## config.mk

```make
export PLATFORM = ihp-sg13g2
export DESIGN_NAME = multicycle_seq
export DESIGN_NICKNAME = d
export VERILOG_FILES = /design/src/rtl/multicycle_seq.sv
export SDC_FILE = /design/constraint.sdc
export NUM_CORES = 1
export LEC_CHECK = 0
export ABC_AREA = 1
export BUFFER_PORTS_ARGS = -buffer_cell sg13g2_buf_2
export CAP_MARGIN = 20
export CORE_AREA = 22 22 85 88
export CTS_BUF_LIST = sg13g2_buf_16
export DETAILED_ROUTE_END_ITERATION = 12
export DIE_AREA = 0 0 107 110
export GPL_TIMING_DRIVEN = 0
export PLACE_DENSITY = 0.61
export SLEW_MARGIN = 10
export SYNTH_ARGS = -nofsm -noshare
export SYNTH_HDL_FRONTEND = slang
export SYNTH_SLANG_ARGS = --single-unit
```

## constraint.sdc

```tcl
create_clock -name clk -period 1.5 [get_ports clk]
set_input_delay 0.075 -clock clk [delete_from_list [all_inputs] [get_ports clk]]
set_output_delay 0.075 -clock clk [all_outputs]
set_load 0.005 [all_outputs]
```

## src/rtl/multicycle_seq.sv

```systemverilog
// Multi-cycle control sequencer for the RV32I core: walks each instruction through
// fetch/decode/execute/memory/writeback and arbitrates the shared memory port.
module multicycle_seq #(
    parameter int unsigned MEM_TIMEOUT = 16,
    parameter int unsigned CNT_W       = 5
) (
    input  logic       clk,
    input  logic       rst,
    input  logic [6:0] opcode,
    input  logic [2:0] funct3,
    input  logic       eq,
    input  logic       lt,
    input  logic       mem_ready,
    output logic       mem_req,
    output logic       mem_we,
    output logic       iord,
    output logic       ir_write,
    output logic       pc_write,
    output logic       pc_sel,
    output logic       brUn,
    output logic       reg_write,
    output logic [2:0] state,
    output logic       retire,
    output logic       trap
);

    typedef enum logic [2:0] {
        StIdle   = 3'd0,
        StFetch  = 3'd1,
        StDecode = 3'd2,
        StExec   = 3'd3,
        StMem    = 3'd4,
        StWb     = 3'd5,
        StTrap   = 3'd7
    } state_e;

    localparam logic [6:0] OpReg    = 7'b0110011;
    localparam logic [6:0] OpImm    = 7'b0010011;
    localparam logic [6:0] OpLui    = 7'b0110111;
    localparam logic [6:0] OpAuipc  = 7'b0010111;
    localparam logic [6:0] OpBranch = 7'b1100011;
    localparam logic [6:0] OpLoad   = 7'b0000011;
    localparam logic [6:0] OpStore  = 7'b0100011;
    localparam logic [6:0] OpJal    = 7'b1101111;
    localparam logic [6:0] OpJalr   = 7'b1100111;

    localparam logic [CNT_W-1:0] WaitLast = CNT_W'(MEM_TIMEOUT - 1);

    state_e           state_q, state_d;
    logic [CNT_W-1:0] wait_q, wait_d;

    logic is_branch, is_load, is_store, is_jump, illegal, taken, timed_out;

    assign is_branch = (opcode == OpBranch);
    assign is_load   = (opcode == OpLoad);
    assign is_store  = (opcode == OpStore);
    assign is_jump   = (opcode == OpJal) || (opcode == OpJalr);
    assign timed_out = !mem_ready && (wait_q == WaitLast);

    always_comb begin
        illegal = 1'b0;
        case (opcode)
            OpReg, OpImm, OpLui, OpAuipc, OpJal, OpJalr: illegal = 1'b0;
            OpBranch: illegal = (funct3 == 3'b010) || (funct3 == 3'b011);
            OpLoad:   illegal = (funct3 == 3'b011) || (funct3 == 3'b110) || (funct3 == 3'b111);
            OpStore:  illegal = (funct3 > 3'b010);
            default:  illegal = 1'b1;
        endcase
    end

    always_comb begin
        taken = 1'b0;
        case (funct3)
            3'b000:         taken = eq;
            3'b001:         taken = !eq;
            3'b100, 3'b110: taken = lt;
            3'b101, 3'b111: taken = !lt;
            default:        taken = 1'b0;
        endcase
    end

    always_comb begin
        state_d   = state_q;
        mem_req   = 1'b0;
        mem_we    = 1'b0;
        iord      = 1'b0;
        ir_write  = 1'b0;
        pc_write  = 1'b0;
        pc_sel    = 1'b0;
        brUn      = 1'b0;
        reg_write = 1'b0;
        retire    = 1'b0;
        trap      = 1'b0;
        unique case (state_q)
            StIdle: state_d = StFetch;
            StFetch: begin
                mem_req = 1'b1;
                if (mem_ready) begin
                    ir_write = 1'b1;
                    state_d  = StDecode;
                end else if (timed_out) begin
                    state_d = StTrap;
                end
            end
            StDecode: state_d = illegal ? StTrap : StExec;
            StExec: begin
                if (is_branch) begin
                    // funct3[1] separates the unsigned compares (BLTU/BGEU)
                    brUn     = !funct3[1];
                    pc_write = 1'b1;
                    pc_sel   = taken;
                    retire   = 1'b1;
                    state_d  = StFetch;
                end else if (is_load || is_store) begin
                    state_d = StMem;
                end else begin
                    state_d = StWb;
                end
            end
            StMem: begin
                mem_req = 1'b1;
                iord    = 1'b1;
                mem_we  = is_store;
                if (mem_ready) begin
                    if (is_store) begin
                        pc_write = 1'b1;
                        retire   = 1'b1;
                        state_d  = StFetch;
                    end else begin
                        state_d = StWb;
                    end
                end else if (timed_out) begin
                    state_d = StTrap;
                end
            end
            StWb: begin
                reg_write = 1'b1;
                pc_write  = 1'b1;
                pc_sel    = is_jump;
                retire    = 1'b1;
                state_d   = StFetch;
            end
            StTrap: trap = 1'b1;
            default: state_d = StIdle;
        endcase
    end

    // Any cycle without a stalled request (including state entry and handshakes) clears it.
    assign wait_d = (mem_req && !mem_ready) ? wait_q + 1'b1 : '0;

    always_ff @(posedge clk) begin
        if (rst) begin
            state_q <= StIdle;
            wait_q  <= '0;
        end else begin
            state_q <= state_d;
            wait_q  <= wait_d;
        end
    end

    assign state = state_q;

endmodule

```

## ihp-sg13g2_excerpts/config.mk

```make
# Excerpt of ihp-sg13g2/config.mk
# A value set with ?= is a default, which the design's own settings replace.
export DONT_USE_CELLS += \
sg13g2_lgcp_1 \
sg13g2_sighold \
sg13g2_slgcp_1 \
sg13g2_dfrbp_2
export IO_PLACER_V ?= Metal2
export IO_PLACER_H ?= Metal3
export CORE_MARGIN ?= 17.5
export PLACE_DENSITY ?= 0.65
export MIN_ROUTING_LAYER    ?= Metal2
export MAX_ROUTING_LAYER    ?= Metal5
```

## ihp-sg13g2_excerpts/tech.lef

```lef
# Excerpt of ihp-sg13g2/lef/sg13g2_tech.lef
LAYER Metal1
  TYPE ROUTING ;
  DIRECTION HORIZONTAL ;
  PITCH 0.42 ;
  WIDTH 0.16 ;
END Metal1
LAYER Metal2
  TYPE ROUTING ;
  DIRECTION VERTICAL ;
  PITCH 0.48 ;
  WIDTH 0.20 ;
END Metal2
LAYER Metal3
  TYPE ROUTING ;
  DIRECTION HORIZONTAL ;
  PITCH 0.42 ;
  WIDTH 0.20 ;
END Metal3
LAYER Metal4
  TYPE ROUTING ;
  DIRECTION VERTICAL ;
  PITCH 0.48 ;
  WIDTH 0.20 ;
END Metal4
LAYER Metal5
  TYPE ROUTING ;
  DIRECTION HORIZONTAL ;
  PITCH 0.42 ;
  WIDTH 0.20 ;
END Metal5
# Excerpt of ihp-sg13g2/lef/sg13g2_stdcell.lef
SITE CoreSite
  CLASS CORE ;
  SIZE 0.48 BY 3.78 ;
END CoreSite
```

## ihp-sg13g2_excerpts/setRC.tcl

```tcl
# Excerpt of ihp-sg13g2/setRC.tcl
# Resistance in kohm and capacitance in pF, per um of wire. Final timing uses extracted values instead.
set_layer_rc -layer Metal2 -resistance 2.53519E-03 -capacitance 1.69121E-04
set_layer_rc -layer Metal3 -resistance 1.54329E-03 -capacitance 1.82832E-04
set_layer_rc -layer Metal4 -resistance 6.31424E-04 -capacitance 1.66454E-04
set_layer_rc -layer Metal5 -resistance 6.84051E-04 -capacitance 8.57431E-05
set_wire_rc -signal -resistance 2.07259E-03 -capacitance 1.73072E-04
set_wire_rc -clock -resistance 2.48603E-03 -capacitance 1.44812E-04
```

## ihp-sg13g2_excerpts/cells.lib

```liberty
/* An excerpt, not the whole library; the values are those that the flow read. It holds, for a
   selection of cell families, the type with the most instances after synthesis of run 1. It also
   covers part of the worst setup path after layout of run 1. Delay tables are given for some arcs
   of that path. Further tables are examples, with their first few index points only. Everything
   else is left out. */
/* ihp-sg13g2/lib/sg13g2_stdcell_typ_1p20V_25C.lib */
library (sg13g2_stdcell_typ_1p20V_25C) {
  delay_model : table_lookup;
  capacitive_load_unit (1,pf);
  leakage_power_unit : "1pW";
  time_unit : "1ns";
  voltage_unit : "1V";
  input_threshold_pct_fall : 50;
  input_threshold_pct_rise : 50;
  nom_temperature : 25;
  nom_voltage : 1.2;
  output_threshold_pct_fall : 50;
  output_threshold_pct_rise : 50;
  slew_lower_threshold_pct_fall : 20;
  slew_lower_threshold_pct_rise : 20;
  slew_upper_threshold_pct_fall : 80;
  slew_upper_threshold_pct_rise : 80;
  operating_conditions (sg13g2_stdcell_typ_1p20V_25C) {
    process : 1;
    temperature : 25;
    voltage : 1.2;
  }
  power_lut_template (POWER_7x7ds1) {
    variable_1 : input_transition_time;
    variable_2 : total_output_net_capacitance;
  }
  lu_table_template (TIMING_DELAY_7x7ds1) {
    variable_1 : input_net_transition;
    variable_2 : total_output_net_capacitance;
  }
  power_lut_template (passive_POWER_7x1ds1) {
    variable_1 : input_transition_time;
  }
  cell (sg13g2_a21oi_1) {
    area : 9.072;
    cell_leakage_power : 114.477;
    pin (Y) {
      direction : "output";
      function : "!((A1*A2)+B1)";
    }
    pin (A1) {
      direction : "input";
      capacitance : 0.00301392;
    }
    pin (A2) {
      direction : "input";
      capacitance : 0.00304949;
    }
    pin (B1) {
      direction : "input";
      capacitance : 0.00287829;
    }
  }
  cell (sg13g2_buf_2) {
    area : 9.072;
    pin (X) {
      direction : "output";
      function : "A";
      timing () {
        related_pin : "A";
        timing_sense : positive_unate;
        timing_type : combinational;
        cell_rise (TIMING_DELAY_7x7ds1) {
          index_1 ("0.0186, 0.0966, 0.174, 0.3294, 0.6408, 1.263, 2.5074");
          index_2 ("0.001, 0.0468, 0.078, 0.1296, 0.216, 0.36, 0.6");
          values ( \
            "0.0560683, 0.126202, 0.169967, 0.241918, 0.362315, 0.562233, 0.895548", \
            "0.0935084, 0.164723, 0.20844, 0.280341, 0.400506, 0.601202, 0.934418", \
            "0.117733, 0.190429, 0.234213, 0.306203, 0.42641, 0.626761, 0.960431", \
            "0.152792, 0.229717, 0.272788, 0.344359, 0.46425, 0.664215, 0.997503", \
            "0.200937, 0.287749, 0.330368, 0.401223, 0.520785, 0.719891, 1.05289", \
            "0.26609, 0.368462, 0.411913, 0.48229, 0.601108, 0.800279, 1.13212", \
            "0.354724, 0.48041, 0.528316, 0.600564, 0.719995, 0.917843, 1.24889" \
          );
        }
      }
    }
    pin (A) {
      direction : "input";
      capacitance : 0.00261926;
    }
  }
  cell (sg13g2_dfrbpq_1) {
    area : 48.9888;
    cell_leakage_power : 510.516;
    pin (Q) {
      direction : "output";
      function : "IQ";
    }
    pin (CLK) {
      direction : "input";
      capacitance : 0.00276968;
      internal_power () {
        rise_power (passive_POWER_7x1ds1) {
          index_1 ("0.0186, 0.0966, 0.174");
          values ( \
            "0.0110468, 0.0106605, 0.0106869" \
          );
        }
      }
    }
    pin (D) {
      direction : "input";
      capacitance : 0.00141962;
    }
    pin (RESET_B) {
      direction : "input";
      capacitance : 0.00508666;
    }
    ff (IQ,IQN) {
      clear : "RESET_B'";
      clocked_on : "CLK";
      next_state : "D";
    }
  }
  cell (sg13g2_inv_1) {
    area : 5.4432;
    cell_leakage_power : 63.0032;
    pin (Y) {
      direction : "output";
      function : "!(A)";
    }
    pin (A) {
      direction : "input";
      capacitance : 0.00286745;
    }
  }
  cell (sg13g2_inv_8) {
    area : 18.144;
    pin (Y) {
      direction : "output";
      function : "!(A)";
      timing () {
        related_pin : "A";
        timing_sense : negative_unate;
        timing_type : combinational;
        cell_rise (TIMING_DELAY_7x7ds1) {
          index_1 ("0.0186, 0.0966, 0.174, 0.3294, 0.6408, 1.263, 2.5074");
          index_2 ("0.001, 0.1872, 0.312, 0.5184, 0.864, 1.44, 2.4");
          values ( \
            "0.0163317, 0.0846279, 0.12808, 0.199868, 0.319812, 0.520044, 0.853016", \
            "0.0300496, 0.127015, 0.172225, 0.244338, 0.364367, 0.565383, 0.897713", \
            "0.0366033, 0.160663, 0.211124, 0.285928, 0.406703, 0.606652, 0.940107", \
            "0.0441293, 0.212411, 0.276005, 0.363332, 0.492021, 0.694798, 1.02802", \
            "0.0523154, 0.28743, 0.373348, 0.487656, 0.642536, 0.864862, 1.20697", \
            "0.0593359, 0.384414, 0.507394, 0.663035, 0.869787, 1.14378, 1.53119", \
            "0.062054, 0.504316, 0.679407, 0.904246, 1.1909, 1.56416, 2.05753" \
          );
        }
      }
    }
    pin (A) {
      direction : "input";
      capacitance : 0.0224507;
    }
  }
  cell (sg13g2_nand2_1) {
    area : 7.2576;
    cell_leakage_power : 81.2456;
    pin (Y) {
      direction : "output";
      function : "!(A*B)";
      internal_power () {
        related_pin : "B";
        rise_power (POWER_7x7ds1) {
          index_1 ("0.0186, 0.0966, 0.174");
          index_2 ("0.001, 0.0234");
          values ( \
            "0.00191815, 0.00206323", \
            "0.00176814, 0.00192937", \
            "0.00188254, 0.00186873" \
          );
        }
      }
    }
    pin (A) {
      direction : "input";
      capacitance : 0.00288593;
    }
    pin (B) {
      direction : "input";
      capacitance : 0.00297812;
    }
  }
  cell (sg13g2_nor2_1) {
    area : 7.2576;
    cell_leakage_power : 82.9235;
    pin (Y) {
      direction : "output";
      function : "!(A+B)";
    }
    pin (A) {
      direction : "input";
      capacitance : 0.00304068;
    }
    pin (B) {
      direction : "input";
      capacitance : 0.00291906;
    }
  }
}
```

# Word level (Yosys, flattened, before mapping)
# Index checks and enable logic that the tools add are counted.
[word_totals]
output_inout_bits = 13
n_memories = 0
rom_bits = 0
latch_bits = 0
ram_bits = 0
in_bits = 15
wordCells = 72
reg_bits = 8
[classes]
n_eq_ne = 23
mul = 0
n_lt_le_gt_ge = 1
n_shift = 0
bitwise_logic = 1
mux = 25
reduce_logical = 19
addsub = 1
div = 0
[op_table]
columns = ["op", "count"]
rows = [
  ["$eq A3 B3 Y1 const B", 7],
  ["$eq A7 B6 Y1 const B", 3],
  ["$eq A7 B7 Y1 const B", 3],
  ["$mux W3", 6],
  ["$pmux W3 S6", 1],
  ["$eq A7 B5 Y1 const B", 2],
  ["$mux W1", 14],
  ["$eq A3 B2 Y1 const B", 4],
  ["$reduce_or A2 Y1", 5],
  ["$pmux W1 S4", 2],
  ["$eq A7 B2 Y1 const B", 1],
  ["$eq A3 B1 Y1 const B", 2],
  ["$logic_not A3 Y1", 2],
  ["$reduce_or A6 Y1", 1],
  ["$add A5 B1 Y5 const B", 1],
  ["$eq A5 B4 Y1 const B", 1],
  ["$logic_or A1 B1 Y1", 5],
  ["$logic_not A1 Y1", 4],
  ["$gt A3 B2 Y1 const B", 1],
  ["$pmux W1 S3", 1],
  ["$logic_and A1 B1 Y1", 2],
  ["$pmux W1 S2", 1],
  ["$not A1 Y1", 1],
]

# Longest topological paths before layout
# Gate-level depths: netlist of run 1.
[depth]
depth_word = 6
ltp_mapped = 9
mapped_depth_nobuf = 9

# Worst setup path after synthesis of run 1
# Ideal clock, no wire load.
[synth_path]
path_type = "reg2reg"
from = "register state_q[0] (netlist: state[0])"
to = "register state_q[2] (netlist: state[2])"
setup_slack_ns = 0.600
setup_time_ns = 0.118
period_less_slack_ns = 0.900
n_path_buf = 0
required_time_ns = 1.382
path_stages_with_launch = 10
t_arrival_ns = 0.782
cell_sequence = "dfrbpq_1 -> inv_8 -> nand3_1 -> nand2_2 -> nand2_2 -> nand2_1 -> nand3_1 -> nand2_1 -> nor2_2 -> nor2b_2"
[synth_between]
elab_chain_cells = 3
word_cells_on_any_way = 9
cone_classes = "eq/ne: 6; mux: 1; reduce/logical: 2"
[synth_lines]
columns = ["element", "line_no", "source"]
rows = [
  ["from (decl)", "49", "state_e state_q, state_d;"],
  ["from (signal assigned)", "153", "state_q <= StIdle;"],
  ["from (signal assigned)", "156", "state_q <= state_d;"],
  ["$eq A3 B3 Y1 or $logic_not A3 Y1 (tied branches)", "94", "unique case (state_q)"],
  ["$reduce_or A2 Y1 (no line)", "n/a", ""],
  ["$pmux W3 S6", "94", ""],
]
# Several ways; a longest one is shown, not always the timed one.
# A chain may end at the register's enable or synchronous reset.

# Worst setup path after layout of run 1
[layout_path]
from = "register state_q[0] (netlist: state[0])"
to = "output retire"
[layout_between]
elab_chain_cells = 2
word_cells_on_any_way = 4
cone_classes = "eq/ne: 3; mux: 1"
[layout_lines]
columns = ["element", "line_no", "source"]
rows = [
  ["$eq A3 B3 Y1 or $eq A3 B2 Y1 (tied branches)", "94", ""],
  ["$pmux W1 S3 *", "94", ""],
  ["to (decl)", "23", "output logic retire,"],
]
# Every way passes the cells marked *; elsewhere a longest branch is shown, timed or not.

# Use of the excerpt's cells after synthesis of run 1
[synth_cell_usage]
columns = ["cell", "count", "area_um2"]
rows = [
  ["inv_1", 15, 81.6],
  ["nand2_1", 14, 101.6],
  ["nor2_1", 13, 94.3],
  ["dfrbpq_1", 8, 391.9],
  ["a21oi_1", 7, 63.5],
  ["inv_8", 1, 18.1],
  ["other types (15)", 46, 464.4],
  ["total", 104, 1215.6],
]

# Cell delays on the worst setup path of the routed design of run 1
# Loads are pin plus wire capacitance. Wire resistance can move a delay away from a plain table lookup.
[layout_path_start]
path_type = "reg2out"
launch_clock_arrival_ns = 0.1175
[layout_path_arcs]
columns = ["cell", "arc", "edges", "input_wire_delay_ns", "in_slew_ns", "fanout", "load_cap_pF", "arc_delay_ns", "out_arrival_ns"]
rows = [
  ["dfrbpq_1", "CLK to Q", "rise to fall", 0.0000, 0.0187, 5, 0.0399, 0.2457, 0.3632],
  ["inv_8", "A to Y", "fall to rise", 0.0002, 0.1272, 5, 0.0210, 0.0442, 0.4076],
  ["nand3_1", "B to Y", "rise to fall", 0.0002, 0.0355, 4, 0.0244, 0.2019, 0.6098],
  ["nor3_2", "B to Y", "fall to rise", 0.0002, 0.2179, 2, 0.0074, 0.1409, 0.7508],
  ["nand2_1", "A to Y", "rise to fall", 0.0000, 0.1020, 1, 0.0045, 0.0715, 0.8224],
  ["nand3b_1", "B to Y", "fall to rise", 0.0000, 0.0510, 2, 0.0065, 0.0581, 0.8805],
  ["buf_1", "A to X", "rise to rise", 0.0001, 0.0819, 1, 0.0031, 0.0830, 0.9635],
  ["buf_2", "A to X", "rise to rise", 0.0000, 0.0252, 1, 0.0079, 0.0698, 1.0333],
]
[layout_capture]
t_arrival_ns = 1.0334
required_time_ns = 1.4250
setup_slack_ns = 0.3916

==> results.tsv, run 1 <==
stage	metric	value	unit
status	status	completed	
final_layout	seq_area	391.9	um^2
sta	final.min_clock_period	1108	ps
power	vdd_drop_max	6.360	mV
setup_path	worstSetupPathType	reg -> out	
route	routed-wl-metal3	1384	um
global_route	grt_pass1_vias	746	
floorplan	core_area	0.004041	mm^2
sta	timing.final.ws_setup	391.6	ps
logic_synthesis	yosysUniqueCellTypes	21	
route	postRouteAntennaNets	0	
hold_path	hp-class	in -> reg	
place	hpwl	2433	um
place	dpl.cell_count	138	
floorplan	taps	0	
global_route	antenna_found_initial	0	
clock_network	clock-sinks	8	
floorplan	dieWidth	107	um
final_layout	num_antenna_cells	0	
sta	fin_skew	0.5722	ps
floorplan	start_util	30.09	%
place	io_buffers	27	
route	wl_per_cell	19.63	um
setup_path	cp.required	1420	ps
clock_network	numCtsBuffers	3	
final_layout	layout.cells.non_filler	141	
final_layout	fin_area	0.001647	mm^2
power	finalPower	0.9746	mW
sta	worst_slew_pin_slew	224.8	ps
clock_network	cts-root-buf	buf_16	
power	leakage	156.4	nW
power	p_per_area	591.6	mW/mm^2
floorplan	row_count	17	
clock_network	hold_buffers	0	
global_route	grtUsageTotal	3.370	%
route	drc	0	
global_route	grt_max_degree	8	
sta	slew_headroom	91.03	%
route	via_per_inst	5.326	
setup_path	cp-end-kind	output pin	
logic_synthesis	yosys_register_bits	8	
global_route	grt_pass1_wl	4262	um
logic_synthesis	synth_cells	104	
clock_network	post_cts_resized	0	
place	place_area	0.001511	mm^2
final_layout	fillers	272	
route	vias	751	
floorplan	ios	28	
final_layout	layout-drive-gt1-share	33.33	%
sta	finalSetupTns	0	ps
clock_network	cts.htree.levels	1	
sta	drv_fanout	0	
sta	timing.fmax	902.2	MHz
sta	setup_viol	0	
clock_network	cts_tree	done	
clock_network	clkTransAtPathRegs	20	ps
run	maxCapViolations	0	
place	dp_slack	463.5	ps
final_layout	multi_input_area	694.9	um^2
sta	hold_viol_final	0	
final_layout	fin_nets	158	
route	dr_wl_metal4	24	um
clock_network	clk_latency	120	ps
global_route	overflow	0	
clock_network	post_cts.repair.setup_buffers	0	
logic_synthesis	synth_area_per_cell	11.69	um^2
sta	period_share	73.89	%
logic_synthesis	synthesis.area	0.001216	mm^2
sta	report.final.slew_viol_count	0	
setup_path	cp-start-kind	flop	
logic_synthesis	ys_warn_count	1	
final_layout	utilization	40.77	%
route	wl_metal2	1359	um
route	dr.pass1.iters	2	
sta	timing.hold.ws	86.21	ps
route	initialDrtViolationCount	55	
floorplan	dieArea	0.01177	mm^2
floorplan	die_h	110	um
setup_path	crit_arrival	1030	ps
place	gp_congestion	0.4977	
route	wl	2768	um
setup_path	worstPathMaxFanout	5	
sta	rsz0062_at_grt	false	
final_layout	area_growth	35.52	%
clock_network	clk_path_buf_depth	2	
logic_synthesis	yosysSeqAreaShare	32.24	%
registers in the layout, indices dropped and copies added (netlist names):
signal,cells
wait_q,5
state,3
layout by cell type, fill, tap and decap left out:
cell type	netlist	layout
nand2_2	6	6
nor3_2	3	3
nand3b_1	1	1
nor3_1	4	4
nor2_1	13	13
nor2b_1	1	1
nand4_1	2	2
nor2b_2	2	2
inv_8	1	1
buf_2	0	27
inv_2	2	2
buf_16	0	3
a22oi_1	1	1
inv_1	15	15
nand3_1	12	12
buf_1	1	1
o21ai_1	6	6
dfrbpq_1	8	8
nor2_2	3	3
tiehi	1	8
nand2b_1	1	1
a21oi_1	7	7
nand2_1	14	14
routing by layer:
layer / GRT usage [%] / up-vias / part of all wire, %
Metal1: - / 409 / -
Metal2: 7.966 / 334 / 49
Metal5: 0 / - / 0
Metal4: 0 / 0 / 0.87
Metal3: 5.732 / 8 / 50
cell usage after synthesis:
cell type / instances / area share (%)
nor2b_2: 2 / 2.1
dfrbpq_1: 8 / 32
nor2b_1: 1 / 0.75
nand2_1: 14 / 8.4
nor3_2: 3 / 4.0
nand2b_1: 1 / 0.75
nand4_1: 2 / 1.8
inv_2: 2 / 1.2
a22oi_1: 1 / 0.89
a21oi_1: 7 / 5.2
nor3_1: 4 / 3.0
nand3_1: 12 / 9.0
nor2_1: 13 / 7.8
nand2_2: 6 / 5.4
nor2_2: 3 / 2.7
nand3b_1: 1 / 1.0
inv_8: 1 / 1.5
inv_1: 15 / 6.7
tiehi: 1 / 0.60
buf_1: 1 / 0.60
o21ai_1: 6 / 4.5
power by group:
part           internal, mW  total (mW)  switching, mW
registers             0.335       0.366         0.0316
clock network         0.290       0.362         0.0717
logic                 0.106       0.246          0.141
logic make-up after synthesis:
group           after synthesis  share of synthesized area, %
compound gates               14                         10.59
simple gates                 62                         46.57
other cells                   1                        0.5970
flops                         8                         32.24
buf+inv                      19                         10.00
critical path: stages (launching register included):
cell and delay (ps):
dfrbpq_1 250, inv_8 40, nand3_1 200, nor3_2 140, nand2_1 70, nand3b_1 60, buf_1 80, buf_2 70
area by class of cell:
class,count,area share (%)
clock buffers,3,8.260
inverters,18,6.938
multi-input cells,76,42.18
plain buffers,1,0.4405
flip-flops and latches,8,23.79
repair buffers,27,14.87
tie cells,8,3.524
path summary, 6_finish.rpt:
| path | slack, ps | to | start | cells after the start |
|---|---|---|---|---|
| max reg2reg | 450 | state[2] | state[0] | 9 |
| min reg2reg | 260 | wait_q[0] | wait_q[0] | 1 |
| max | 390 | retire | state[0] | 7 |
| min | 90 | state[0] | rst | 2 |
(Power assumes the default switching activity.)
==> inputs of run 2 (changes only) <==
--- a/config.mk
+++ b/config.mk
@@ -5,7 +5,7 @@
 export SDC_FILE = /design/constraint.sdc
 export NUM_CORES = 1
 export LEC_CHECK = 0
-export ABC_AREA = 1
+export ABC_AREA = 0
 export BUFFER_PORTS_ARGS = -buffer_cell sg13g2_buf_2
 export CAP_MARGIN = 20
 export CORE_AREA = 22 22 85 88
@@ -13,7 +13,7 @@
 export DETAILED_ROUTE_END_ITERATION = 12
 export DIE_AREA = 0 0 107 110
 export GPL_TIMING_DRIVEN = 0
-export PLACE_DENSITY = 0.61
+export PLACE_DENSITY = 0.62
 export SLEW_MARGIN = 10
 export SYNTH_ARGS = -nofsm -noshare
 export SYNTH_HDL_FRONTEND = slang
==> constraint.sdc (replaced) <==
create_clock -name clk -period 0.95 [get_ports clk]
set_input_delay 0.0475 -clock clk [delete_from_list [all_inputs] [get_ports clk]]
set_output_delay 0.0475 -clock clk [all_outputs]
set_load 0.005 [all_outputs]
==> run 2 against run 1 <==
  * Worst hold slack gained 20 ps
  * Critical path depth decreased by 2
  * The run now ends with negative setup slack unresolved
  * Final cell count shrank 4.3%
==> results.tsv, run 2 <==
stage	metric	value	unit	change
status	status	finished, violations left		
status	violations	negative setup slack		
sta	timing.final.ws_setup	-8.500	ps	-400.1 ps
global_route	grt_pass1_vias	733		-1.7%
setup_path	crit_arrival	950	ps	-80 ps
final_layout	seq_area	402.8	um^2	+2.8%
global_route	grt_pass1_wl	4377	um	+2.7%
clock_network	hold_buffers	0		unchanged
route	vias	741		-1.3%
sta	setup_viol	1		+1
setup_path	cp.required	940	ps	-480 ps
power	vdd_drop_max	6.869	mV	+8.0%
floorplan	taps	0		unchanged
sta	timing.fmax	1043	MHz	
final_layout	num_antenna_cells	0		unchanged
floorplan	ios	28		unchanged
setup_path	worstSetupPathType	reg -> reg		
sta	rsz0062_at_grt	true		
logic_synthesis	synthesis.area	0.001170	mm^2	-3.7%
sta	drv_fanout	0		unchanged
place	io_buffers	27		unchanged
floorplan	die_h	110	um	unchanged
final_layout	fillers	267		-1.8%
run	maxCapViolations	0		unchanged
final_layout	mostFrequentLayoutCell	buf_2		
clock_network	cts_tree	done		
clock_network	clk_latency	120	ps	about the same
logic_synthesis	yosysSeqAreaShare	33.49	%	+1.3 points
clock_network	cts.htree.levels	1		unchanged
route	wl_metal2	1445	um	+6.3%
floorplan	row_count	17		unchanged
logic_synthesis	yosysUniqueCellTypes	28		+33%
place	hpwl	2389	um	-1.8%
final_layout	fin_nets	152		-3.8%
route	dr.pass1.iters	4		+2
sta	worst_slew_pin_slew	181.0	ps	-43.78 ps
final_layout	fin_area	0.001793	mm^2	+8.8%
setup_path	cp-end-kind	flop		
logic_synthesis	synth_top_area_share	33.49	%	+1.3 points
floorplan	start_util	28.96	%	-1.1 points
logic_synthesis	synthTopCellsByCount	8 x dfrbpq_1, 8 x nor2_1, 6 x and2_1, 6 x nand2_1		
sta	period_share	100.9	%	
global_route	antenna_found_initial	0		unchanged
logic_synthesis	synth_cells	86		-17%
place	gp_congestion	0.5140		+3.3%
sta	fin_skew	0.2658	ps	-0.3064 ps
sta	slew_headroom	92.78	%	+1.7 points
clock_network	cts-root-buf	buf_16		
route	dr_wl_metal4	79	um	+230%
logic_synthesis	ys.flop_type	dfrbpq_1		
sta	final.min_clock_period	958.5	ps	
route	drc	0		unchanged
clock_network	clkTransAtPathRegs	20	ps	about the same
final_layout	final_cell_mix	27 x buf_2, 11 x buf_1, 8 x tiehi		
sta	finalSetupTns	-8.500	ps	-8.500 ps
route	wl_per_cell	22.33	um	+14%
route	initialDrtViolationCount	33		-40%
logic_synthesis	yosys_register_bits	8		unchanged
sta	report.final.slew_viol_count	0		unchanged
floorplan	dieWidth	107	um	unchanged
global_route	grt_max_degree	9		+1
final_layout	largest_reg_flops	5		unchanged
global_route	overflow	0		unchanged
route	postRouteAntennaNets	0		unchanged
hold_path	hp-class	in -> reg		
route	via_per_inst	5.489		+3.1%
sta	hold_viol_final	0		unchanged
setup_path	cp-start-kind	flop		
final_layout	regMostFlops	wait_q		
final_layout	layout-drive-gt1-share	37.04	%	+3.7 points
final_layout	area_growth	53.18	%	
logic_synthesis	synth_area_leaders	dfrbpq_1 33%, nor2_1 5.0%, or4_1 5.0%		
floorplan	dieArea	0.01177	mm^2	unchanged
place	place_area	0.001488	mm^2	-1.6%
floorplan	core_area	0.004041	mm^2	unchanged
final_layout	multi_input_area	778.4	um^2	+12%
power	p_per_area	741.8	mW/mm^2	+25%
power	leakage	149.3	nW	-4.5%
logic_synthesis	ys_warn_count	1		unchanged
global_route	grtUsageTotal	3.450	%	+0.081 points
clock_network	clk_path_buf_depth	2		unchanged
route	wl	3014	um	+8.9%
setup_path	worstPathMaxFanout	4		-1
logic_synthesis	yosys.area.top_type	dfrbpq_1		
route	routed-wl-metal3	1489	um	+7.6%
clock_network	numCtsBuffers	3		unchanged
clock_network	clock-sinks	8		unchanged
logic_synthesis	synth_area_per_cell	13.61	um^2	+16%
run 2: cell types whose count changed after synthesis, moves of 4 or more:
cell      delta
inv_1       -11
nand3_1     -11
nand2_1      -8
and2_1       +6
nand2_2      -6
nor2_1       -5
nand2b_1     +4
or4_1        +4
xnor2_1      +4
run 2: critical path: stages (launching register included):
cell and delay, ps:
dfrbpq_2 200, nand4_1 160, o21ai_1 200, nor2b_2 160
nor3_2 50, nor3_2 70
run 2: layout make-up:
cell class | count | area share [%]
Timing Repair Buffer | 40 | 21.66
Tie cell | 8 | 3.239
Buffer | 1 | 0.4049
Clock buffer | 3 | 7.591
Inverter | 4 | 1.215
Multi-Input combinational cell | 71 | 43.42
Sequential cell | 8 | 22.47
run 2: per-stage QoR:
step / power, mW / worst slack, ps / hold WS [ps] / std cells / utilization, %
floorplan: 0.6030 / 34.32 / 103.8 / 93 / -
global placement: 0.6879 / -128.0 / 223.8 / 120 / 36.28
detailed placement: 0.6961 / -206.8 / 226.4 / 123 / 36.82
CTS: 1.313 / -2.519 / 108.5 / 128 / 42.21
global route: 1.374 / -106.1 / 115.4 / 135 / 44.36
finish: 1.330 / -8.500 / 105.8 / 135 / 44.36
run 2: report_power, final:
| group | internal, mW | total, mW | switching [mW] |
|---|---|---|---|
| registers | 0.488 | 0.500 | 0.0120 |
| logic | 0.135 | 0.257 | 0.122 |
| clock network | 0.458 | 0.572 | 0.114 |
| total | 1.08 | 1.33 | 0.248 |
run 2: layer usage:
layer	vias up	GRT usage (%)	part of all wire (%)
Metal1	396	-	-
Metal2	326	7.802	48
Metal3	19	6.146	49
Metal4	0	0	2.6
Metal5	-	0	0
run 2: worst paths after layout:
path         cells past startpoint       from  slack, ps        end
max                              5  wait_q[1]         -8   state[1]
min                              2        rst        110   state[1]
max reg2reg                      5  wait_q[1]         -8   state[1]
min reg2reg                      1  wait_q[0]        280  wait_q[0]
run 2: repair_timing:
action                                  4_1_cts  5_1_grt
gates resized for setup                      16        8
endpoints found under the setup margin       13       10
cloned                                        0        0
pin swaps                                     8        6
hold endpoints to repair                      0        0
setup buffers                                 3        7
run 2: cells by family after synthesis:
logic type      Yosys count  share of synthesized area (%)
compound gates           14                          11.93
simple gates             50                          41.55
xor+xnor                  7                          8.683
other cells               1                         0.6202
flops                     8                          33.49
buf+inv                   6                          3.721
==> inputs of run 3 (changes only) <==
--- a/config.mk
+++ b/config.mk
@@ -13,7 +13,7 @@
 export DETAILED_ROUTE_END_ITERATION = 12
 export DIE_AREA = 0 0 107 110
 export GPL_TIMING_DRIVEN = 0
-export PLACE_DENSITY = 0.62
+export PLACE_DENSITY = 0.6
 export SLEW_MARGIN = 10
 export SYNTH_ARGS = -nofsm -noshare
 export SYNTH_HDL_FRONTEND = slang
==> constraint.sdc (replaced) <==
create_clock -name clk -period 1.07 [get_ports clk]
set_input_delay 0.0535 -clock clk [delete_from_list [all_inputs] [get_ports clk]]
set_output_delay 0.0535 -clock clk [all_outputs]
set_load 0.005 [all_outputs]
==> run 3 against run 2 <==
  * The flow now finishes without violations
  * Clock power down 12%
  * Flip-flop and latch count is the same
  * Combinational power is 25% lower
  * Total power fell by 15%
  * Final cell count decreased by 3.7%
  * Critical endpoint is now wait_q[0]
==> results.tsv, run 3 (synthesis gave the netlist of run 2 again) <==
stage	metric	value	unit	change
status	status	completed		
final_layout	fin_area	0.001680	mm^2	-6.3%
sta	timing.final.ws_setup	45.10	ps	+53.60 ps
floorplan	ios	28		unchanged
place	place_area	0.001488	mm^2	unchanged
setup_path	cp_cell_sequence	buf_1 -> xnor2_1 -> nor3_2 -> nor2b_2 -> nor2b_1		
global_route	grt_pass1_vias	668		-8.9%
global_route	grtUsageTotal	3.172	%	-0.28 points
floorplan	taps	0		unchanged
sta	timing.hold.ws	112.5	ps	+6.728 ps
floorplan	dieWidth	107	um	unchanged
global_route	grt_pass1_wl	3996	um	-8.7%
floorplan	die_h	110	um	unchanged
route	wl_per_cell	20.84	um	-6.7%
route	dr.pass1.iters	4		unchanged
clock_network	clk_path_buf_depth	2		unchanged
setup_path	r2r_end	wait_q[0]		
route	vias	698		-5.8%
clock_network	clock-sinks	8		unchanged
final_layout	fin_nets	147		-3.3%
setup_path	slowest_stage	dfrbpq_1		
place	gp_congestion	0.4741		-7.8%
setup_path	cp-end-kind	flop		
setup_path	crit_arrival	1020	ps	+70 ps
setup_path	r2r-start	state[0]		
final_layout	num_antenna_cells	0		unchanged
route	initialDrtViolationCount	35		+6.1%
sta	hold_viol_final	0		unchanged
clock_network	cts_tree	done		
place	hpwl	2244	um	-6.1%
sta	setup_viol	0		-1
floorplan	start_util	28.96	%	unchanged
place	dp_slack	-48.01	ps	+158.8 ps
sta	worst_slew_pin_slew	213.2	ps	+32.22 ps
hold_path	hp-class	in -> reg		
final_layout	final_cell_mix	28 x buf_2, 8 x nor2_1, 8 x tiehi		
clock_network	clkTransAtPathRegs	20	ps	about the same
final_layout	largest_reg_flops	5		unchanged
setup_path	cp-start-kind	flop		
clock_network	cts-root-buf	buf_16		
global_route	antenna_found_initial	0		unchanged
clock_network	clk_latency	120	ps	about the same
sta	period_share	95.78	%	-5.1 points
route	drc	0		unchanged
sta	final.min_clock_period	1025	ps	+66.40 ps
clock_network	hold_buffers	0		unchanged
setup_path	cp_slowest_stage_delay	180	ps	-20 ps
route	via_per_inst	5.369		-2.2%
setup_path	worstSetupPathType	reg -> reg		
route	postRouteAntennaNets	0		unchanged
clock_network	numCtsBuffers	3		unchanged
global_route	overflow	0		unchanged
final_layout	layout-drive-gt1-share	30.00	%	-7.0 points
sta	timing.fmax	975.7	MHz	-6.5%
setup_path	rrSetupSlack	50	ps	+50 ps
sta	drv_fanout	0		unchanged
final_layout	area_growth	43.57	%	
hold_path	whs_endpoint	state[1]		
clock_network	cts.htree.levels	1		unchanged
setup_path	cp.required	1070	ps	+130 ps
global_route	grt_max_degree	9		unchanged
place	io_buffers	27		unchanged
final_layout	fillers	262		-1.9%
final_layout	regMostFlops	wait_q		
run	maxCapViolations	0		unchanged
power	p_per_area	675.7	mW/mm^2	-8.9%
setup_path	worstPathMaxFanout	8		+4
hold_path	hp-start	rst		
setup_path	worst-r2r-cell-count	5		unchanged
route	wl	2709	um	-10%
hold_path	holdPathStages	2		unchanged
power	leakage	156.8	nW	+5.0%
floorplan	core_area	0.004041	mm^2	unchanged
sta	fin_skew	0.08306	ps	-0.1828 ps
final_layout	mostFrequentLayoutCell	buf_2		
power	vdd_drop_max	1.825	mV	-73%
floorplan	row_count	17		unchanged
sta	report.final.slew_viol_count	0		unchanged
floorplan	dieArea	0.01177	mm^2	unchanged
sta	slew_headroom	91.50	%	-1.3 points
-- run 3: changes by cell type in the layout (fill, tap and decap cells not counted), moves of 2 or more --
cell / change
nor2b_2: -2
buf_1: -5
buf_4: +2
dfrbpq_2: -5
nor2b_1: +2
buf_8: -3
dfrbpq_1: +5
-- run 3: through the flow --
stage	util (%)	std cells	total power, mW	TNS [ps]
finish	41.58	130	1.135	0
global route	41.58	130	1.169	-19.67
CTS	40.73	128	1.137	0
detailed placement	36.82	123	0.6170	-208.0
global placement	36.28	120	0.6084	0
floorplan	-	93	0.5354	0
-- run 3: worst max-delay path: cells and delay by family (launching register included) --
| kind | cells | cell delay [ps] |
|---|---|---|
| buffers and inverters | 1 | 170 |
| and+or+nand+nor | 3 | 410 |
| xor gates and xnor gates | 1 | 150 |
| DFF | 1 | 180 |
-- run 3: report_power, final --
part / internal, mW / switching [mW]
logic: 0.0924 / 0.102
clock network: 0.407 / 0.0979
registers: 0.430 / 0.00670
total: 0.929 / 0.206
-- run 3: final cells by class --
cell class | count | area (um^2) | area share [%]
buffer | 1 | 14.52 | 0.8639
clock buffer | 3 | 136.1 | 8.099
inverter | 4 | 21.77 | 1.296
multi-input combinational | 71 | 743.9 | 44.28
sequential | 8 | 393.7 | 23.43
tie | 8 | 58.06 | 3.456
timing repair buffer | 35 | 312.1 | 18.57
-- run 3: routing by layer --
metal,GRT usage (%),vias to the layer above,routed length (um)
Metal5,0,-,0
Metal4,0,0,27
Metal3,4.490,8,1067
Metal2,8.660,305,1615
Metal1,-,385,-
-- run 3: worst max-delay path by stage --
stage                   start        end  slack [ps]  cells after the start
floorplan           wait_q[1]   state[1]         150                      5
global placement     state[2]  wait_q[0]          20                      4
finish               state[0]  wait_q[0]          50                      5
detailed placement   state[2]  wait_q[0]         -50                      5
CTS                  state[0]  wait_q[0]          10                      5
global route         state[0]  wait_q[4]          -6                      5
-- run 3: what timing repair did --
| action | in CTS | in global routing |
|---|---|---|
| setup endpoints to repair | 8 | 10 |
| pin swaps | 0 | 4 |
| resized for setup | 3 | 4 |
| setup buffers | 2 | 3 |
